Note: the PDK is modified. The flow below ran on ASAP7 with modified .lib files, in which the cells' delays, pin capacitances and power were randomly rescaled. The results are therefore not those of the original ASAP7. The other PDK files (.lef, .gds, wire RC) are unchanged.

`src/rtl/stack_arb_if.sv`:
```
// Bundle of requester-side and status signals for stack_arb.
//   master : requester side (drives req/rw/din, observes ack/dout/err/status)
//   slave  : stack_arb side
// Signals:
//   req0/req1   level requests         rw0/rw1    1=push, 0=pop
//   din0/din1   push data              ack0/ack1  one-cycle completion pulses
//   dout0/dout1 popped data (with ack) err0/err1  rejected operation (with ack)
//   full/empty/count stack status      busy       controller not idle
interface stack_arb_if #(
  parameter int unsigned DEPTH = 16,
  parameter int unsigned WIDTH = 4
);
  localparam int unsigned CntW = $clog2(DEPTH + 1);

  logic             req0;
  logic             req1;
  logic             rw0;
  logic             rw1;
  logic [WIDTH-1:0] din0;
  logic [WIDTH-1:0] din1;
  logic             ack0;
  logic             ack1;
  logic [WIDTH-1:0] dout0;
  logic [WIDTH-1:0] dout1;
  logic             err0;
  logic             err1;
  logic             full;
  logic             empty;
  logic [CntW-1:0]  count;
  logic             busy;

  modport master (
    output req0, req1, rw0, rw1, din0, din1,
    input  ack0, ack1, dout0, dout1, err0, err1, full, empty, count, busy
  );

  modport slave (
    input  req0, req1, rw0, rw1, din0, din1,
    output ack0, ack1, dout0, dout1, err0, err1, full, empty, count, busy
  );
endinterface

```
`src/rtl/stack_arb.sv`:
```
// Two-requester round-robin arbiter in front of a LIFO stack.
// Each operation walks IDLE -> SERVE -> ACK -> IDLE: the winner's rw/din are
// latched in IDLE, the stack is pushed/popped in SERVE, and the result is
// presented with a one-cycle ack in ACK.
// Ports:
//   clk  : clock, rising edge
//   rst  : asynchronous active-low reset
//   bus  : stack_arb_if slave modport (requests, acks, data, status)
module stack_arb #(
  parameter int unsigned DEPTH = 16,
  parameter int unsigned WIDTH = 4
) (
  input logic       clk,
  input logic       rst,
  stack_arb_if.slave bus
);

  localparam int unsigned     CntW     = $clog2(DEPTH + 1);
  localparam int unsigned     AddrW    = (DEPTH > 1) ? $clog2(DEPTH) : 1;
  localparam logic [CntW-1:0] DepthCnt = CntW'(DEPTH);

  typedef enum logic [1:0] {StIdle, StServe, StAck} state_e;

  state_e state_q, state_d;

  logic             gnt_q, gnt_d;     // granted requester index
  logic             last_q, last_d;   // last-served requester
  logic             rw_q, rw_d;
  logic [WIDTH-1:0] din_q, din_d;
  logic [CntW-1:0]  count_q, count_d;
  logic             full_q, full_d;
  logic             empty_q, empty_d;
  logic [WIDTH-1:0] rdata_q, rdata_d;
  logic             err_q, err_d;

  logic [WIDTH-1:0] mem [DEPTH];
  logic             mem_we;
  logic [AddrW-1:0] wr_addr;
  logic [AddrW-1:0] rd_addr;

  logic any_req;
  logic win;
  logic in_ack;

  assign any_req = bus.req0 | bus.req1;
  // On a tie the requester not served last wins; otherwise the lone requester.
  assign win     = (bus.req0 & bus.req1) ? ~last_q : bus.req1;

  // State register
  always_ff @(posedge clk or negedge rst) begin
    if (!rst) begin
      state_q <= StIdle;
    end else begin
      state_q <= state_d;
    end
  end

  // Next-state logic
  always_comb begin
    state_d = state_q;
    unique case (state_q)
      StIdle:  if (any_req) state_d = StServe;
      StServe: state_d = StAck;
      StAck:   state_d = StIdle;
      default: state_d = StIdle;
    endcase
  end

  // Datapath next-state: grant latch in IDLE, stack update in SERVE
  always_comb begin
    gnt_d   = gnt_q;
    last_d  = last_q;
    rw_d    = rw_q;
    din_d   = din_q;
    count_d = count_q;
    rdata_d = rdata_q;
    err_d   = err_q;
    mem_we  = 1'b0;
    wr_addr = AddrW'(count_q);
    rd_addr = AddrW'(count_q - CntW'(1));

    unique case (state_q)
      StIdle: begin
        if (any_req) begin
          gnt_d  = win;
          last_d = win;
          rw_d   = win ? bus.rw1 : bus.rw0;
          din_d  = win ? bus.din1 : bus.din0;
        end
      end
      StServe: begin
        rdata_d = '0;
        if (rw_q) begin
          if (count_q != DepthCnt) begin
            mem_we  = 1'b1;
            count_d = count_q + CntW'(1);
            err_d   = 1'b0;
          end else begin
            err_d   = 1'b1;
          end
        end else begin
          if (count_q != '0) begin
            rdata_d = mem[rd_addr];
            count_d = count_q - CntW'(1);
            err_d   = 1'b0;
          end else begin
            err_d   = 1'b1;
          end
        end
      end
      default: ;
    endcase

    full_d  = (count_d == DepthCnt);
    empty_d = (count_d == '0);
  end

  always_ff @(posedge clk or negedge rst) begin
    if (!rst) begin
      gnt_q   <= 1'b0;
      last_q  <= 1'b1;  // requester 0 wins the first tie
      rw_q    <= 1'b0;
      din_q   <= '0;
      count_q <= '0;
      full_q  <= 1'b0;
      empty_q <= 1'b1;
      rdata_q <= '0;
      err_q   <= 1'b0;
    end else begin
      gnt_q   <= gnt_d;
      last_q  <= last_d;
      rw_q    <= rw_d;
      din_q   <= din_d;
      count_q <= count_d;
      full_q  <= full_d;
      empty_q <= empty_d;
      rdata_q <= rdata_d;
      err_q   <= err_d;
    end
  end

  // Storage has no reset; count=0 makes stale entries unreachable.
  always_ff @(posedge clk) begin
    if (mem_we) begin
      mem[wr_addr] <= din_q;
    end
  end

  // Outputs
  assign in_ack = (state_q == StAck);

  always_comb begin
    bus.busy  = (state_q != StIdle);
    bus.ack0  = in_ack & ~gnt_q;
    bus.ack1  = in_ack & gnt_q;
    bus.dout0 = (in_ack & ~gnt_q) ? rdata_q : '0;
    bus.dout1 = (in_ack & gnt_q) ? rdata_q : '0;
    bus.err0  = in_ack & ~gnt_q & err_q;
    bus.err1  = in_ack & gnt_q & err_q;
    bus.full  = full_q;
    bus.empty = empty_q;
    bus.count = count_q;
  end

endmodule

```
`src/flat_wrapper.sv`:
```
// flat-port wrapper written by rule: the top's interface ports become plain ports
module stack_arb_flat 
#(
  parameter int unsigned DEPTH = 16,
  parameter int unsigned WIDTH = 4
)
  (clk, rst, bus_req0, bus_req1, bus_rw0, bus_rw1, bus_din0, bus_din1, bus_ack0, bus_ack1, bus_dout0, bus_dout1, bus_err0, bus_err1, bus_full, bus_empty, bus_count, bus_busy);
  stack_arb_if #(.DEPTH(DEPTH), .WIDTH(WIDTH)) bus_i ();
  input logic clk;
  input logic rst;
  input wire logic [$bits(bus_i.req0)-1:0] bus_req0;
  input wire logic [$bits(bus_i.req1)-1:0] bus_req1;
  input wire logic [$bits(bus_i.rw0)-1:0] bus_rw0;
  input wire logic [$bits(bus_i.rw1)-1:0] bus_rw1;
  input wire logic [$bits(bus_i.din0)-1:0] bus_din0;
  input wire logic [$bits(bus_i.din1)-1:0] bus_din1;
  output wire logic [$bits(bus_i.ack0)-1:0] bus_ack0;
  output wire logic [$bits(bus_i.ack1)-1:0] bus_ack1;
  output wire logic [$bits(bus_i.dout0)-1:0] bus_dout0;
  output wire logic [$bits(bus_i.dout1)-1:0] bus_dout1;
  output wire logic [$bits(bus_i.err0)-1:0] bus_err0;
  output wire logic [$bits(bus_i.err1)-1:0] bus_err1;
  output wire logic [$bits(bus_i.full)-1:0] bus_full;
  output wire logic [$bits(bus_i.empty)-1:0] bus_empty;
  output wire logic [$bits(bus_i.count)-1:0] bus_count;
  output wire logic [$bits(bus_i.busy)-1:0] bus_busy;
  assign bus_i.req0 = bus_req0;
  assign bus_i.req1 = bus_req1;
  assign bus_i.rw0 = bus_rw0;
  assign bus_i.rw1 = bus_rw1;
  assign bus_i.din0 = bus_din0;
  assign bus_i.din1 = bus_din1;
  assign bus_ack0 = bus_i.ack0;
  assign bus_ack1 = bus_i.ack1;
  assign bus_dout0 = bus_i.dout0;
  assign bus_dout1 = bus_i.dout1;
  assign bus_err0 = bus_i.err0;
  assign bus_err1 = bus_i.err1;
  assign bus_full = bus_i.full;
  assign bus_empty = bus_i.empty;
  assign bus_count = bus_i.count;
  assign bus_busy = bus_i.busy;
  stack_arb #(.DEPTH(DEPTH), .WIDTH(WIDTH)) u_core (.clk(clk), .rst(rst), .bus(bus_i));
endmodule
```
`config.mk`:
```
export PLATFORM = asap7
export DESIGN_NAME = stack_arb_flat
export DESIGN_NICKNAME = d
export VERILOG_FILES = /design/src/rtl/stack_arb_if.sv /design/src/rtl/stack_arb.sv /design/src/flat_wrapper.sv
export SDC_FILE = /design/constraint.sdc
export NUM_CORES = 1
export LEC_CHECK = 0
export BUFFER_PORTS_ARGS = -buffer_cell BUFx2_ASAP7_75t_R
export CELL_PAD_IN_SITES_DETAIL_PLACEMENT = 0
export CELL_PAD_IN_SITES_GLOBAL_PLACEMENT = 1
export CORE_ASPECT_RATIO = 0.9
export CORE_MARGIN = 2
export CORE_UTILIZATION = 36
export CORNER = TC
export CTS_CLUSTER_DIAMETER = 15
export DETAILED_ROUTE_END_ITERATION = 10
export PLACE_DENSITY_LB_ADDON = 0.1
export SETUP_SLACK_MARGIN = 20.0
export SLEW_MARGIN = 10
export SYNTH_ARGS = -nofsm -noshare
export SYNTH_HDL_FRONTEND = slang
export SYNTH_SLANG_ARGS = --single-unit
export TC_NLDM_LIB_FILES = /design/modified/asap7sc7p5t_AO_RVT_TT_nldm_211120.lib /design/modified/asap7sc7p5t_INVBUF_RVT_TT_nldm_220122.lib /design/modified/asap7sc7p5t_OA_RVT_TT_nldm_211120.lib /design/modified/asap7sc7p5t_SIMPLE_RVT_TT_nldm_211120.lib /design/modified/asap7sc7p5t_SEQ_RVT_TT_nldm_220123.lib
```
`constraint.sdc`:
```
# times in ps, capacitances in fF
create_clock -name clk -period 750 [get_ports clk]
set_clock_uncertainty 20 [all_clocks]
set_input_delay 37.5 -clock clk [delete_from_list [all_inputs] [get_ports clk]]
set_output_delay 37.5 -clock clk [all_outputs]
set_load 0.5 [all_outputs]
```
`asap7_excerpts/config.mk`:
```
# From asap7/config.mk (excerpt)
# A value set with ?= is a default, which the design's own settings replace.
export DONT_USE_CELLS          = *x1p*_ASAP7* *xp*_ASAP7*
export DONT_USE_CELLS          += SDF* ICG*
export PLACE_DENSITY ?= 0.60
export MIN_ROUTING_LAYER       ?= M2
export MIN_CLK_ROUTING_LAYER   ?= M4
export MAX_ROUTING_LAYER       ?= M7
```
`asap7_excerpts/tech.lef`:
```
# From asap7/lef/asap7_tech_1x_201209.lef (excerpt)
LAYER M2
  TYPE ROUTING ;
  DIRECTION HORIZONTAL ;
  WIDTH 0.018 ;
  PITCH 0.045 0.036 ;
END M2
LAYER M3
  TYPE ROUTING ;
  DIRECTION VERTICAL ;
  PITCH 0.036 ;
  WIDTH 0.018 ;
END M3
LAYER M4
  TYPE ROUTING ;
  DIRECTION HORIZONTAL ;
  PITCH 0.048 ;
  WIDTH 0.024 ;
END M4
LAYER M5
  TYPE ROUTING ;
  DIRECTION VERTICAL ;
  PITCH 0.048 ;
  WIDTH 0.024 ;
END M5
LAYER M6
  TYPE ROUTING ;
  DIRECTION HORIZONTAL ;
  PITCH 0.064 ;
  WIDTH 0.032 ;
END M6
LAYER M7
  TYPE ROUTING ;
  DIRECTION VERTICAL ;
  PITCH 0.064 ;
  WIDTH 0.032 ;
  TYPE ROUTING ;
  DIRECTION VERTICAL ;
END M7
# From asap7/lef/asap7sc7p5t_28_R_1x_220121a.lef (excerpt)
SITE asap7sc7p5t
  CLASS CORE ;
  SIZE 0.054 BY 0.270 ;
END asap7sc7p5t
```
`asap7_excerpts/setRC.tcl`:
```
# From asap7/setRC.tcl (excerpt)
# Resistance in kohm and capacitance in fF, per um of wire. Final timing uses extracted values instead.
set_layer_rc -layer M2 -resistance 4.62311E-02 -capacitance 1.84542E-01
set_layer_rc -layer M3 -resistance 3.63251E-02 -capacitance 1.53955E-01
set_layer_rc -layer M4 -resistance 2.03083E-02 -capacitance 1.89434E-01
set_layer_rc -layer M5 -resistance 1.93005E-02 -capacitance 1.71593E-01
set_layer_rc -layer M6 -resistance 1.18619E-02 -capacitance 1.76146E-01
set_layer_rc -layer M7 -resistance 1.25311E-02 -capacitance 1.47030E-01
set_wire_rc -signal -resistance 3.23151E-02 -capacitance 1.73323E-01
set_wire_rc -clock -resistance 5.13971E-02 -capacitance 1.44549E-01
```
`asap7_excerpts/modified/cells.lib`:
```
/* Modified .lib (not the original ASAP7 values) */
/* Excerpt of the modified library that the flow read. Cells: for some kinds of gate, the type with
   the most instances after synthesis (run 1). It also covers part of the worst setup path after
   synthesis (run 1). Some of that path's arcs have their delay table, with only the index points
   near the path's slews and loads. Where several tables fit an arc's edges, the slowest sets its
   delay; tables that set no delay on this path are left out. Further tables are examples, with
   their first few index points only. All files have the units and conditions of the first. Other
   cells, attributes and tables are omitted. */
/* /design/modified/asap7sc7p5t_AO_RVT_TT_nldm_211120.lib (modified) */
library (asap7sc7p5t_AO_RVT_TT_nldm_211120) {
  delay_model : table_lookup;
  capacitive_load_unit (1,ff);
  leakage_power_unit : "1pW";
  time_unit : "1ps";
  voltage_unit : "1V";
  nom_voltage : 0.7;
  lu_table_template (delay_template_7x7_x1) {
    variable_1 : input_net_transition;
    variable_2 : total_output_net_capacitance;
  }
  cell (AO21x1_ASAP7_75t_R) {
    area : 0.08748;
    leakage_power () {
      value : 46.1065;
    }
    pin (Y) {
      direction : output;
      function : "(A1 * A2) + (B)";
      timing () {
        related_pin : "A1";
        timing_sense : positive_unate;
        timing_type : combinational;
        cell_rise (delay_template_7x7_x1) {
          index_1 ("5, 10");
          index_2 ("0.72, 1.44, 2.88");
          values ( \
            "16.1554, 19.3262, 25.0881", \
            "17.2288, 20.3982, 26.1547" \
          );
        }
      }
    }
    pin (A1) {
      direction : input;
      capacitance : 0.478181;
    }
    pin (A2) {
      direction : input;
      capacitance : 0.490217;
    }
    pin (B) {
      direction : input;
      capacitance : 0.490834;
    }
  }
}
/* /design/modified/asap7sc7p5t_INVBUF_RVT_TT_nldm_220122.lib (modified) */
library (asap7sc7p5t_INVBUF_RVT_TT_nldm_211120) {
  lu_table_template (delay_template_7x7_x1) {
    variable_1 : input_net_transition;
    variable_2 : total_output_net_capacitance;
  }
  cell (BUFx12f_ASAP7_75t_R) {
    area : 0.26244;
    pin (Y) {
      direction : output;
      function : "A";
      timing () {
        related_pin : "A";
        timing_sense : positive_unate;
        timing_type : combinational;
        cell_rise (delay_template_7x7_x1) {
          index_1 ("20, 40, 80");
          index_2 ("5.76, 11.52, 23.04");
          values ( \
            "18.9824, 21.4015, 25.636", \
            "23.5583, 26.0403, 30.3603", \
            "29.8477, 32.4332, 36.7859" \
          );
        }
      }
    }
    pin (A) {
      direction : input;
      capacitance : 2.03831;
    }
  }
  cell (BUFx2_ASAP7_75t_R) {
    area : 0.0729;
    leakage_power () {
      value : 54.5704;
    }
    pin (Y) {
      direction : output;
      function : "A";
    }
    pin (A) {
      direction : input;
      capacitance : 0.464823;
    }
  }
  cell (INVx1_ASAP7_75t_R) {
    area : 0.04374;
    leakage_power () {
      value : 38.3691;
    }
    pin (Y) {
      direction : output;
      function : "!A";
    }
    pin (A) {
      direction : input;
      capacitance : 0.706718;
    }
  }
  cell (INVx4_ASAP7_75t_R) {
    area : 0.08748;
    pin (Y) {
      direction : output;
      function : "!A";
      timing () {
        related_pin : "A";
        timing_sense : negative_unate;
        timing_type : combinational;
        cell_fall (delay_template_7x7_x1) {
          index_1 ("10, 20, 40");
          index_2 ("2.88, 5.76");
          values ( \
            "11.756, 15.7844", \
            "15.403, 20.7671", \
            "20.1733, 27.674" \
          );
        }
      }
    }
    pin (A) {
      direction : input;
      capacitance : 2.66355;
    }
  }
}
/* /design/modified/asap7sc7p5t_OA_RVT_TT_nldm_211120.lib (modified) */
library (asap7sc7p5t_OA_RVT_TT_nldm_211120) {
  lu_table_template (delay_template_7x7_x1) {
    variable_1 : input_net_transition;
    variable_2 : total_output_net_capacitance;
  }
  power_lut_template (power_template_7x7_x1) {
    variable_1 : input_transition_time;
    variable_2 : total_output_net_capacitance;
  }
  cell (OA21x2_ASAP7_75t_R) {
    area : 0.10206;
    leakage_power () {
      value : 122.697;
    }
    pin (Y) {
      direction : output;
      function : "(A1 * B) + (A2 * B)";
      timing () {
        related_pin : "B";
        timing_sense : positive_unate;
        timing_type : combinational;
        when : "(A1 * !A2)";
        cell_rise (delay_template_7x7_x1) {
          index_1 ("20, 40");
          index_2 ("1.44, 2.88");
          values ( \
            "21.4475, 24.5671", \
            "24.9009, 28.0584" \
          );
        }
      }
      internal_power () {
        related_pin : "B";
        when : "(!A1 * A2)";
        rise_power (power_template_7x7_x1) {
          index_1 ("5, 10");
          index_2 ("1.44, 2.88");
          values ( \
            "0.109844, 0.115153", \
            "0.107503, 0.112651" \
          );
        }
      }
    }
    pin (A1) {
      direction : input;
      capacitance : 0.709996;
    }
    pin (A2) {
      direction : input;
      capacitance : 0.74866;
    }
    pin (B) {
      direction : input;
      capacitance : 0.732997;
    }
  }
}
/* /design/modified/asap7sc7p5t_SIMPLE_RVT_TT_nldm_211120.lib (modified) */
library (asap7sc7p5t_SIMPLE_RVT_TT_nldm_211120) {
  lu_table_template (delay_template_7x7_x1) {
    variable_1 : input_net_transition;
    variable_2 : total_output_net_capacitance;
  }
  power_lut_template (power_template_7x7_x1) {
    variable_1 : input_transition_time;
    variable_2 : total_output_net_capacitance;
  }
  cell (AND2x2_ASAP7_75t_R) {
    area : 0.08748;
    leakage_power () {
      value : 82.3823;
    }
    pin (Y) {
      direction : output;
      function : "(A * B)";
      timing () {
        related_pin : "A";
        timing_sense : positive_unate;
        timing_type : combinational;
        cell_rise (delay_template_7x7_x1) {
          index_1 ("5, 10, 20");
          index_2 ("1.44, 2.88, 5.76");
          values ( \
            "16.6784, 19.7538, 25.0972", \
            "17.718, 20.7842, 26.1481", \
            "19.6994, 22.7604, 28.1106" \
          );
        }
      }
    }
    pin (A) {
      direction : input;
      capacitance : 0.594491;
    }
    pin (B) {
      direction : input;
      capacitance : 0.647376;
    }
  }
  cell (NAND2x1_ASAP7_75t_R) {
    area : 0.08748;
    leakage_power () {
      value : 71.1637;
    }
    pin (Y) {
      direction : output;
      function : "(!A) + (!B)";
      timing () {
        related_pin : "B";
        timing_sense : negative_unate;
        timing_type : combinational;
        cell_rise (delay_template_7x7_x1) {
          index_1 ("10, 20, 40");
          index_2 ("0.72, 1.44");
          values ( \
            "14.9381, 19.3578", \
            "19.5633, 24.6665", \
            "26.1306, 33.0931" \
          );
        }
      }
      internal_power () {
        related_pin : "B";
        rise_power (power_template_7x7_x1) {
          index_1 ("5, 10, 20");
          index_2 ("0.72, 1.44");
          values ( \
            "0.193895, 0.201608", \
            "0.186267, 0.19231", \
            "0.178721, 0.183319" \
          );
        }
      }
    }
    pin (A) {
      direction : input;
      capacitance : 1.30704;
    }
    pin (B) {
      direction : input;
      capacitance : 1.30724;
    }
  }
  cell (NOR2x1_ASAP7_75t_R) {
    area : 0.08748;
    leakage_power () {
      value : 34.4664;
    }
    pin (Y) {
      direction : output;
      function : "(!A * !B)";
      timing () {
        related_pin : "A";
        timing_sense : negative_unate;
        timing_type : combinational;
        cell_rise (delay_template_7x7_x1) {
          index_1 ("5, 10, 20");
          index_2 ("0.72, 1.44, 2.88");
          values ( \
            "8.35653, 10.8827, 15.8593", \
            "9.71036, 12.2565, 17.2589", \
            "11.8598, 14.693, 19.7223" \
          );
        }
      }
    }
    pin (A) {
      direction : input;
      capacitance : 0.871183;
    }
    pin (B) {
      direction : input;
      capacitance : 0.884947;
    }
  }
  cell (OR2x2_ASAP7_75t_R) {
    area : 0.08748;
    leakage_power () {
      value : 63.0781;
    }
    pin (Y) {
      direction : output;
      function : "(A) + (B)";
    }
    pin (A) {
      direction : input;
      capacitance : 0.511784;
    }
    pin (B) {
      direction : input;
      capacitance : 0.525972;
    }
  }
  cell (OR4x1_ASAP7_75t_R) {
    area : 0.10206;
    pin (Y) {
      direction : output;
      function : "(A) + (B) + (C) + (D)";
      timing () {
        related_pin : "C";
        timing_sense : positive_unate;
        timing_type : combinational;
        cell_fall (delay_template_7x7_x1) {
          index_1 ("10, 20, 40");
          index_2 ("2.88, 5.76");
          values ( \
            "62.0095, 76.3546", \
            "64.6341, 78.9928", \
            "69.6189, 83.9489" \
          );
        }
      }
    }
    pin (A) {
      direction : input;
      capacitance : 0.602137;
    }
    pin (B) {
      direction : input;
      capacitance : 0.557374;
    }
    pin (C) {
      direction : input;
      capacitance : 0.553255;
    }
    pin (D) {
      direction : input;
      capacitance : 0.572904;
    }
  }
  cell (TIEHIx1_ASAP7_75t_R) {
    area : 0.04374;
    leakage_power () {
      value : 0.648856;
    }
    pin (H) {
      direction : output;
      function : "1";
    }
  }
  cell (XNOR2x2_ASAP7_75t_R) {
    area : 0.16038;
    leakage_power () {
      value : 134.826;
    }
    pin (Y) {
      direction : output;
      function : "(A * B) + (!A * !B)";
      timing () {
        related_pin : "A";
        timing_sense : positive_unate;
        timing_type : combinational;
        when : "B";
        cell_rise (delay_template_7x7_x1) {
          index_1 ("5, 10");
          index_2 ("1.44, 2.88");
          values ( \
            "21.6738, 25.3315", \
            "22.8165, 26.4738" \
          );
        }
      }
    }
    pin (A) {
      direction : input;
      capacitance : 0.894843;
    }
    pin (B) {
      direction : input;
      capacitance : 0.86512;
    }
  }
}
/* /design/modified/asap7sc7p5t_SEQ_RVT_TT_nldm_220123.lib (modified) */
library (asap7sc7p5t_SEQ_RVT_TT_nldm_220123) {
  lu_table_template (delay_template_7x7) {
    variable_1 : input_net_transition;
    variable_2 : total_output_net_capacitance;
  }
  power_lut_template (passive_power_template_7x1) {
    variable_1 : input_transition_time;
  }
  cell (DFFASRHQNx1_ASAP7_75t_R) {
    area : 0.37908;
    pin (QN) {
      direction : output;
      function : "IQN";
      timing () {
        related_pin : "CLK";
        timing_sense : non_unate;
        timing_type : rising_edge;
        cell_rise (delay_template_7x7) {
          index_1 ("5, 10, 20");
          index_2 ("1.44, 2.88");
          values ( \
            "53.649, 61.7515", \
            "55.2858, 63.3939", \
            "58.4899, 66.5892" \
          );
        }
      }
    }
    pin (CLK) {
      direction : input;
      capacitance : 0.518447;
    }
    pin (D) {
      direction : input;
      capacitance : 0.62908;
    }
    pin (RESETN) {
      direction : input;
      capacitance : 0.828565;
    }
    pin (SETN) {
      direction : input;
      capacitance : 1.20898;
    }
    ff (IQN,IQNN) {
      clear : "!SETN";
      clocked_on : "CLK";
      next_state : "!D";
      preset : "!RESETN";
    }
  }
  cell (DFFHQNx1_ASAP7_75t_R) {
    area : 0.2916;
    leakage_power () {
      value : 176.897;
    }
    pin (QN) {
      direction : output;
      function : "IQN";
    }
    pin (CLK) {
      direction : input;
      capacitance : 0.531704;
      internal_power () {
        when : "(!D * !QN)";
        fall_power (passive_power_template_7x1) {
          index_1 ("5, 10, 20");
          values ( \
            "0.482023, 0.47914, 0.474185" \
          );
        }
      }
    }
    pin (D) {
      direction : input;
      capacitance : 0.625881;
    }
    ff (IQN,IQNN) {
      clocked_on : "CLK";
      next_state : "!D";
    }
  }
}
```
(results with the modified .lib)
# [Cells and area after synthesis (run 1), for the excerpt's cell types]
[synth_cell_usage] cell="NAND2x1" n=67 area_um2=5.861
[synth_cell_usage] cell="OA21x2" n=66 area_um2=6.736
[synth_cell_usage] cell="DFFHQNx1" n=64 area_um2=18.662
[synth_cell_usage] cell="INVx1" n=46 area_um2=2.012
[synth_cell_usage] cell="BUFx2" n=32 area_um2=2.333
[synth_cell_usage] cell="AO21x1" n=23 area_um2=2.012
[synth_cell_usage] cell="NOR2x1" n=22 area_um2=1.925
[synth_cell_usage] cell="DFFASRHQNx1" n=21 area_um2=7.961
[synth_cell_usage] cell="OR2x2" n=21 area_um2=1.837
[synth_cell_usage] cell="AND2x2" n=18 area_um2=1.575
[synth_cell_usage] cell="XNOR2x2" n=3 area_um2=0.481
[synth_cell_usage] cell="OR4x1" n=3 area_um2=0.306
[synth_cell_usage] cell="INVx4" n=2 area_um2=0.175
[synth_cell_usage] cell="BUFx12f" n=1 area_um2=0.262
[synth_cell_usage] cell="TIEHIx1" n=1 area_um2=0.044
[synth_cell_usage] cell="types not in the excerpt (26)" n=116 area_um2=13.166
[synth_cell_usage] cell="all cells" n=506 area_um2=65.348

# [Slew, load and delay along the worst setup path after synthesis (run 1)]
# No wires, ideal clock.
[synth_path_start] path_kind="reg-to-reg" launch_clk_at_ps=0.0
[synth_arcs] cell="DFFASRHQNx1" arc="CLK -> QN" edge_in_out="rise -> rise" in_slew_ps=0.0 output_load_fF=2.04 arc_delay_ps=55.4 out_arrival_ps=55.4
[synth_arcs] cell="BUFx12f" arc="A -> Y" edge_in_out="rise -> rise" in_slew_ps=30.1 output_load_fF=7.71 arc_delay_ps=22.1 out_arrival_ps=77.5
[synth_arcs] cell="INVx4" arc="A -> Y" edge_in_out="rise -> fall" in_slew_ps=10.8 output_load_fF=1.12 arc_delay_ps=9.5 out_arrival_ps=87.0
[synth_arcs] cell="OR3x1" arc="B -> Y" edge_in_out="fall -> fall" in_slew_ps=7.9 output_load_fF=1.05 arc_delay_ps=38.6 out_arrival_ps=125.7
[synth_arcs] cell="BUFx6f" arc="A -> Y" edge_in_out="fall -> fall" in_slew_ps=18.9 output_load_fF=6.28 arc_delay_ps=22.0 out_arrival_ps=147.7
[synth_arcs] cell="OR4x1" arc="C -> Y" edge_in_out="fall -> fall" in_slew_ps=11.2 output_load_fF=5.02 arc_delay_ps=73.0 out_arrival_ps=220.7
[synth_arcs] cell="OR2x2" arc="B -> Y" edge_in_out="fall -> fall" in_slew_ps=55.4 output_load_fF=0.55 arc_delay_ps=44.6 out_arrival_ps=265.3
[synth_arcs] cell="BUFx3" arc="A -> Y" edge_in_out="fall -> fall" in_slew_ps=12.8 output_load_fF=8.22 arc_delay_ps=26.5 out_arrival_ps=291.8
[synth_arcs] cell="NAND2x1" arc="B -> Y" edge_in_out="fall -> rise" in_slew_ps=21.5 output_load_fF=0.73 arc_delay_ps=20.1 out_arrival_ps=311.9
[synth_arcs] cell="OA21x2" arc="B -> Y" edge_in_out="rise -> rise" in_slew_ps=27.6 output_load_fF=0.63 arc_delay_ps=21.0 out_arrival_ps=332.9
[synth_path_end] t_arrival_ps=332.9 required_time_ps=713.5 path_slack_ps=380.6

(results with the modified .lib)
==> run_results.csv, run 1 <==
group,metric,value,unit
timing,finalWorstSetupSlack,247.2,ps
routing,drt-vias-per-instance,7.029,
clock_network,htreeDepth,3,
yosys,syn-cell-area,65.35,um^2
layout,layout_common_cells,"NAND2x1, OA21x2, DFFHQNx1, BUFx2, INVx1",
floorplan,io_pins,34,
floorplan,core,175.7,um^2
power_and_ir_drop,ir_drop,1788,uV
hold_path,hold_path.class,"in2reg",
routing,wl_per_cell,2.271,um
timing,fin_setup_tns,0,ps
yosys,synth_xor_area_share,0.9817,%
setup_path,worstPathCellList,"OR2x4 -> OR4x1 -> OR2x2 -> AO21x2 -> INVx4 -> AND4x2",
setup_path,cp.required,775,ps
setup_path,path_class,"reg2reg",
placement,place_congestion,0.5515,
setup_path,crit_buf_inv,1,
setup_path,critical_path_arrival,527,ps
clock_network,cts.sink_count,85,
layout,seq_area,26.62,um^2
yosys,ys_ff_latch,85,
timing,finalSetupViolations,0,
yosys,synth_comb_area_leader,"compound AO/OA/AOI/OAI gates",
yosys,synth_compound_area_share,25.55,%
routing,drtIter0Drc,93,
routing,antenna_left,0,
timing,slew_viol_final,0,
timing,finalCritPeriodShare,67.04,%
timing,max_slew_margin,28.01,%
timing,rsz0062_at_grt,"no",
routing,vias,4541,
layout,diodes,0,
placement,dp_slack,253.6,ps
setup_path,startpoint_type,"flip-flop",
setup_path,path_delay_family,"simple AND/OR/NAND/NOR gates",
setup_path,slowest_stage,"DFFASRHQNx1",
floorplan,initial_utilization,37.19,%
clock_network,clock_path_buffers,2,
power_and_ir_drop,powerDensity,9087,mW/mm^2
placement,port-buffer-count,33,
run_status,status,"completed",
job,maxCapViolations,0,
yosys,ys_types,41,
floorplan,dieArea,305.4,um^2
power_and_ir_drop,leakagePower,37.42,nW
routing,drc,0,
floorplan,die_x,18.20,um
yosys,netlist_instances,506,
placement,dpl.hpwl,1052,um
routing,dr.pass1.iters,4,
yosys,ys_top_cells_by_area,"DFFHQNx1, DFFASRHQNx1, OA21x2",
clock_network,clkSlewWorstSetupHoldPaths,25,ps
layout,nNetsFinal,564,
yosys,yosysTopAreaCell,"DFFHQNx1",
global_routing,gr-usage-all-layers,5.920,%
global_routing,grt_pass1_wl,2249,um
yosys,synthSimpleGateAreaFrac,23.87,%
yosys,synth.avg_cell_area,0.1291,um^2
setup_path,crit_fanout,23,
yosys,synth_warnings,1,
clock_network,clock_latency,60,ps
yosys,synth_fa_ha_area_share,0,%
routing,routed_wl,1467,um
clock_network,cts_made_buffers,9,
layout,final_common_cell,"NAND2x1",
global_routing,grt_max_degree,31,
clock_network,cts-resized-gates,0,
floorplan,rows,46,
setup_path,crit_path_end_kind,"flip-flop",
power_and_ir_drop,design_power_total,646.7,uW
layout,drive_above_1_share,38.81,%
layout,multiInputGateArea,32.94,um^2
yosys,yosysTopAreaCellShare,28.56,%
global_routing,overflow,0,
global_routing,first_global_vias,4129,
timing,fin_crit,502.8,ps
layout,fillerInstances,866,
floorplan,die_h,16.78,um
yosys,yosysSeqAreaShare,40.74,%
layout,areaGrowthSynthToFinish,8.902,%
clock_network,cts_tree,"done",
timing,fmax,1989,MHz
timing,worst_pin_slew,230.4,ps
clock_network,root_buffer,"BUFx4",
setup_path,cp_slowest_stage_delay,128,ps
timing,timing.final.hold_violations,0,
-- tightest hold or removal path: cells and delay by family --
| kind | cells | cell delay, ps |
|---|---|---|
| buffers and inverters | 2 | 33 |
| AOI/OAI and AO/OA | 2 | 31 |
-- logic make-up after synthesis --
logic type                count (synthesis)
DFF                                      85
AOI/OAI and AO/OA                       151
and+or+nand+nor                         174
other                                     1
xor gates and xnor gates                  4
buffers and inverters                    91
-- cells in the mapped netlist (all sizes together) --
library cell and n:
NAND2 68, OA21 66, DFFHQN 64, INV 52, BUF 39, AO21 24, OA211 23, NOR2 22
OR2 22, DFFASRHQN 21, OR3 21, AND2 18, AOI21 15, AND3 10, AND4 7, OAI21 7
OAI22 5, OR4 3, XNOR2 3, AND5 2, AO211 2, AO222 2, AO22 2, AO221 1
AO32 1, AOI211 1, AOI221 1, NOR3 1, OA22 1, TIEHI 1, XOR2 1
-- metrics by stage --
step	cells	utilization (%)	cell area [um^2]	hold WS, ps
final	646	40.50	71.17	8.243
after global routing	646	40.50	71.17	6.136
after CTS	646	40.50	71.17	4.766
after detailed placement	617	39.00	68.53	28.71
after global placement	617	39.00	68.53	28.68
after floorplan	526	-	66.22	-7.834
-- routing by layer --
layer	share of wire [%]	routed length, um	vias up	GRT usage, %
M1	-	-	1750	-
M3	46	681	181	11.03
M7	0	0	-	0
M5	2.5	36	0	1.577
M4	5.9	87	32	1.798
M2	45	662	2578	14.44
M6	0	0	0	0
-- final timing paths --
path / start / to / slack (ps) / depth (start not counted)
max reg2reg: u_core.bus.count[0] / u_core.bus.full / 247 / 6
min in group asynchronous: rst / u_core.err_q / 10 / 4
max: u_core.bus.count[0] / u_core.bus.full / 247 / 6
max in group asynchronous: rst / u_core.last_q / 643 / 4
min reg2reg: u_core.mem[10][0] / u_core.mem[10][0] / 28 / 1
min: bus_req1 / u_core.gnt_q / 8 / 4
-- registers in the layout (all words and copies together) (netlist names) --
signal	flops
u_core.last_q	1
u_core.bus.count	5
u_core.rw_q	1
u_core.err_q	1
u_core.gnt_q	1
u_core.rdata_q	4
u_core.state_q	2
u_core.din_q	4
u_core.mem	64
u_core.bus.empty	1
u_core.bus.full	1
-- area by class of cell --
cell class / count / share of cell area (%)
Clock inverter: 2 / 0.1844
Tie cell: 21 / 1.291
Inverter: 52 / 3.544
Multi-Input combinational cell: 329 / 46.28
Tap cell: 92 / 3.770
Timing Repair Buffer: 52 / 5.429
Sequential cell: 85 / 37.41
Clock buffer: 13 / 2.090
-- power breakdown --
| part | total (mW) | internal, mW | switching, mW | leakage (nW) |
|---|---|---|---|---|
| clock | 0.0745 | 0.0277 | 0.0469 | 0.839 |
| sequential | 0.259 | 0.194 | 0.0647 | 13.5 |
| combinational | 0.313 | 0.122 | 0.191 | 23.1 |
| total | 0.647 | 0.344 | 0.302 | 37.4 |
-- what timing repair did --
| action | in CTS | in global routing |
|---|---|---|
| endpoints found under the hold margin | 28 | 0 |
| hold buffers | 14 | 0 |
| endpoints found under the setup margin | 0 | 0 |
| setup buffers | 0 | 0 |
No activity file was read; power rests on OpenSTA's default activity.
==> run 2, diff against run 1 <==
- clock period: 750 -> 440 ps (I/O delays scaled with it)
(results with the modified .lib)
==> run 2 against run 1 <==
Net effect: die area unchanged; via count grew 3.3%; clock-buffer cell count up 1; non-clock buffer count increased by 33; total power is 78% higher; wire length is 3.5% higher; worst hold slack got worse by 1.5 ps; worst setup slack got worse by 190 ps; first-iteration DRC count up 2.2%; largest power group unchanged.
==> run_results.csv, run 2 (synthesized netlist as in run 1, its figures left out) <==
group,metric,value,unit
setup_path,startpoint_type,"flip-flop",
setup_path,crit_path_end_kind,"flip-flop",
floorplan,core,175.7,um^2
setup_path,worst_r2r_path_depth,6,
setup_path,cp.required,470,ps
routing,dr.pass1.iters,4,
layout,largest_reg_flops,64,
run_status,status,"completed",
setup_path,path_delay_family,"simple AND/OR/NAND/NOR gates",
layout,multiInputGateArea,32.94,um^2
routing,routed-wl-m4,80,um
layout,drive_above_1_share,42.25,%
placement,port-buffer-count,33,
power_and_ir_drop,ir_drop,3200,uV
routing,antenna_left,0,
timing,fin_setup_tns,0,ps
clock_network,postCtsSetupRepairBufs,0,
timing,fmax,2613,MHz
floorplan,die_h,16.78,um
job,maxCapViolations,0,
clock_network,htreeDepth,3,
global_routing,gr-usage-all-layers,6.074,%
global_routing,overflow,0,
clock_network,cts_made_buffers,9,
global_routing,grt_busiest_layer,"M2",
clock_network,clkSlewWorstSetupHoldPaths,26,ps
floorplan,initial_utilization,37.19,%
clock_network,cts.sink_count,85,
routing,wl_per_cell,2.237,um
timing,fin_crit,382.7,ps
placement,place_congestion,0.5424,
clock_network,clock_latency,61,ps
layout,fin_util,42.22,%
timing,worst_pin_slew,115.3,ps
timing,slew_viol_final,0,
timing,timing.final.hold_violations,0,
setup_path,worstPathCellList,"AND4x1 -> AND2x2 -> OR4x1 -> OR2x2 -> NAND2x1 -> OA21x2",
hold_path,hold_path.class,"in2reg",
layout,layout_common_cells,"NAND2x1, OA21x2, DFFHQNx1, BUFx2, INVx1",
routing,vias,4693,
clock_network,cts_tree,"done",
clock_network,root_buffer,"BUFx4",
power_and_ir_drop,leakagePower,38.98,nW
floorplan,io_pins,34,
floorplan,dieArea,305.4,um^2
timing,finalCritPeriodShare,86.97,%
placement,dpl.hpwl,1101,um
floorplan,rows,46,
routing,drc,0,
timing,finalSetupViolations,0,
routing,wl_m3,656,um
global_routing,first_global_vias,4198,
layout,areaGrowthSynthToFinish,13.52,%
layout,nNetsFinal,597,
setup_path,crit_buf_inv,0,
routing,drt-vias-per-instance,6.912,
setup_path,cp_slowest_stage_delay,89,ps
setup_path,critical_path_arrival,413,ps
power_and_ir_drop,powerDensity,15550,mW/mm^2
global_routing,grt_max_degree,22,
layout,diodes,0,
setup_path,crit_fanout,9,
setup_path,slowest_stage,"DFFASRHQNx1",
setup_path,r2r_slack,57,ps
layout,final_common_cell,"NAND2x1",
global_routing,grt_pass1_wl,2328,um
setup_path,critPathCapture,"u_core.mem[1][1]",
routing,drt-m2-wl,732,um
layout,seq_area,26.62,um^2
global_routing,m4_usage,1.604,%
layout,fillerInstances,941,
layout,top_register,"u_core.mem",
global_routing,grtUsagem3,10.62,%
clock_network,clock_path_buffers,2,
routing,routed_wl,1519,um
routing,drtIter0Drc,95,
timing,max_slew_margin,63.96,%
timing,rsz0062_at_grt,"no",
setup_path,r2r_end,"u_core.mem[1][1]",
setup_path,cp-startpoint,"u_core.bus.count[0]",
global_routing,gr-usage-m2,15.66,%
setup_path,path_class,"reg2reg",
floorplan,die_x,18.20,um
setup_path,crit_cells,6,
setup_path,r2r-start,"u_core.bus.count[0]",
## run 2: metrics by stage
stage	hold slack (ps)	setup WS [ps]	instances	instance area, um^2	power (mW)
floorplan	-23.33	70.57	526	66.22	0.9008
global placement	21.33	68.67	636	70.25	1.008
detailed placement	22.25	61.08	636	70.25	1.008
CTS	3.766	57.91	679	74.18	1.159
global route	3.695	46.85	679	74.18	1.203
finish	6.716	57.35	679	74.18	1.153
## run 2: routing by layer
metal / part of all wire [%] / vias up
M7: 0 / -
M6: 0 / 0
M5: 3.3 / 2
M4: 5.3 / 37
M3: 43 / 178
M2: 48 / 2660
M1: - / 1816
## run 2: power breakdown
group / total (mW) / switching [mW] / internal, mW
combinational: 0.594 / 0.360 / 0.234
clock: 0.140 / 0.0799 / 0.0600
sequential: 0.419 / 0.0882 / 0.331
total: 1.15 / 0.528 / 0.625
## run 2: cell type report
class / instances / area share (%)
Tie cell: 21 / 1.238
Sequential cell: 85 / 35.89
Clock inverter: 1 / 0.07862
Tap cell: 92 / 3.616
Clock buffer: 14 / 2.476
Multi-Input combinational cell: 329 / 44.40
Timing Repair Buffer: 85 / 8.903
Inverter: 52 / 3.400
## run 2: worst min-delay path by stage
stage | startpoint | to | slack [ps] | cells past startpoint
detailed placement | rst | u_core.err_q | 22 | 1
floorplan | rst | u_core.bus.empty | -23 | 0
global placement | rst | u_core.err_q | 21 | 1
CTS | bus_req1 | u_core.last_q | 4 | 5
finish | bus_req1 | u_core.last_q | 7 | 5
global route | bus_req1 | u_core.gnt_q | 4 | 5
## run 2: worst reg2reg max path: stages (launching register included)
cell	delay (ps)
DFFASRHQNx1	89
AND4x1	34
AND2x2	20
OR4x1	81
OR2x2	74
NAND2x1	32
OA21x2	22
## run 2: timing repair
action | 4_1_cts | 5_1_grt
gates resized for setup | 0 | 0
hold buffers | 28 | 0
hold endpoints to repair | 28 | 0
==> run 3, diff against run 2 <==
- REMOVE_ABC_BUFFERS: default -> 1
- clock period: 440 -> 425 ps (I/O delays scaled with it)
(results with the modified .lib)
==> run 3 against run 2 <==
Net effect: critical path depth did not move; clock-buffer cell count down 2; via count down 2.0%; global-route usage is essentially flat; total power is 2.2% higher; sequential share of layout area up 0.21 points; worst hold slack better by 0.090 ps; wire length up 0.53%; flip-flop and latch count stayed put; clock power is 6% lower; sequential power up 4%; maximum frequency up 2.1%.
==> run_results.csv, run 3 (synthesized netlist as in run 1, its figures left out) <==
group,metric,value,unit
setup_path,worst_r2r_path_depth,6,
routing,dr.pass1.iters,3,
routing,vias,4601,
run_status,status,"completed",
routing,wl_per_cell,2.249,um
hold_path,whs_path_depth,5,
routing,drt-vias-per-instance,6.776,
setup_path,path_class,"reg2reg",
floorplan,dieArea,305.4,um^2
layout,top_register,"u_core.mem",
clock_network,postCtsSetupRepairBufs,0,
floorplan,die_h,16.78,um
layout,final_common_cell,"NAND2x1",
layout,multiInputGateArea,32.94,um^2
clock_network,cts_made_buffers,9,
layout,seq_area,26.62,um^2
floorplan,die_x,18.20,um
hold_path,hold_start,"bus_req1",
global_routing,first_global_vias,4221,
clock_network,root_buffer,"BUFx4",
global_routing,grt_pass1_wl,2333,um
timing,max_slew_margin,52.48,%
timing,hold_ws,6.806,ps
timing,rsz0062_at_grt,"no",
placement,dpl.hpwl,1089,um
routing,drc,0,
routing,antenna_left,0,
timing,finalCritPeriodShare,88.18,%
clock_network,cts.sink_count,85,
layout,fillerInstances,916,
timing,slew_viol_final,0,
floorplan,rows,46,
global_routing,overflow,0,
clock_network,cts_tree,"done",
timing,worst_pin_slew,152.1,ps
routing,drtIter0Drc,92,
setup_path,crit_path_end_kind,"flip-flop",
layout,areaGrowthSynthToFinish,12.85,%
timing,fin_crit,374.8,ps
setup_path,r2r_slack,50,ps
hold_path,hold_path.class,"in2reg",
global_routing,gr-usage-all-layers,6.119,%
placement,dp_slack,53.96,ps
layout,diodes,0,
clock_network,htreeDepth,3,
clock_network,clock_path_buffers,2,
setup_path,r2r_end,"u_core.mem[1][1]",
global_routing,grt_max_degree,30,
timing,finalWorstSetupSlack,50.22,ps
setup_path,cp.required,454,ps
power_and_ir_drop,leakagePower,38.76,nW
clock_network,clkSlewWorstSetupHoldPaths,26,ps
power_and_ir_drop,ir_drop,3386,uV
layout,layout_common_cells,"NAND2x1, OA21x2, DFFHQNx1, BUFx2, INVx1",
routing,routed_wl,1527,um
hold_path,min_to,"u_core.last_q",
layout,largest_reg_flops,64,
layout,nNetsFinal,596,
setup_path,crit_fanout,8,
setup_path,startpoint_type,"flip-flop",
floorplan,io_pins,34,
timing,timing.final.hold_violations,0,
clock_network,clock_latency,61,ps
layout,drive_above_1_share,42.25,%
timing,finalSetupViolations,0,
power_and_ir_drop,powerDensity,15980,mW/mm^2
job,maxCapViolations,0,
placement,port-buffer-count,33,
setup_path,critical_path_arrival,404,ps
floorplan,core,175.7,um^2
setup_path,r2r-start,"u_core.bus.count[3]",
timing,fmax,2668,MHz
placement,place_congestion,0.5691,
floorplan,initial_utilization,37.19,%
run 3: cell types whose count changed in the layout (fill, tap and decap cells not counted):
cell	change
BUFx24	-1
BUFx3	-1
BUFx5	-1
INVx2	+2
INVx4	+1
run 3: layout make-up:
| type | instances | area share [%] |
|---|---|---|
| flip-flops and latches | 85 | 36.10 |
| tie cells | 21 | 1.246 |
| inverters | 52 | 3.420 |
| well taps | 92 | 3.638 |
| repair buffers | 84 | 8.758 |
| clock inverters | 4 | 0.3559 |
| clock buffers | 12 | 1.819 |
| multi-input cells | 329 | 44.66 |
run 3: layer usage:
layer | global-route usage, % | wire length [um]
M7 | 0 | 0
M6 | 0 | 0
M5 | 1.775 | 58
M4 | 2.044 | 109
M3 | 11.15 | 681
M2 | 14.92 | 678
run 3: power by group:
group	switching [mW]	internal, mW	total (mW)
registers	0.0913	0.343	0.434
clock network	0.0875	0.0446	0.132
logic	0.372	0.240	0.613
run 3: critical path, cell delays in order (launching register included):
cell         delay [ps]
DFFASRHQNx1          83
AND4x1               32
AND2x2               20
OR4x1                80
OR2x2                71
NAND2x1              31
OA21x2               22
run 3: per-stage QoR:
stage / util (%) / total power, mW / std cells / instance area (um^2) / TNS, ps
final: 41.97 / 1.179 / 679 / 73.75 / 0
after global routing: 41.97 / 1.230 / 679 / 73.75 / 0
after CTS: 41.97 / 1.185 / 679 / 73.75 / 0
after detailed placement: 39.89 / 1.042 / 635 / 70.10 / 0
after global placement: 39.89 / 1.041 / 635 / 70.10 / 0
after floorplan: - / 0.8990 / 487 / 62.99 / -9929
run 3: repair_timing:
item,4_1_cts,5_1_grt
hold endpoints to repair,28,0
hold buffers,28,0
gates resized for setup,0,0
run 3: worst max path at each step:
stage	start	to	slack, ps	cells after the start
4_1_cts	u_core.bus.count[3]	u_core.mem[1][1]	52	6
3_3_place_gp	u_core.state_q[1]	u_core.mem[1][1]	58	6
3_5_place_dp	u_core.bus.count[3]	u_core.mem[1][1]	54	6
2_1_floorplan	u_core.bus.count[0]	u_core.mem[13][3]	-312	4
5_1_grt	u_core.bus.count[3]	u_core.mem[1][3]	41	6
6_report	u_core.bus.count[3]	u_core.mem[1][1]	50	6
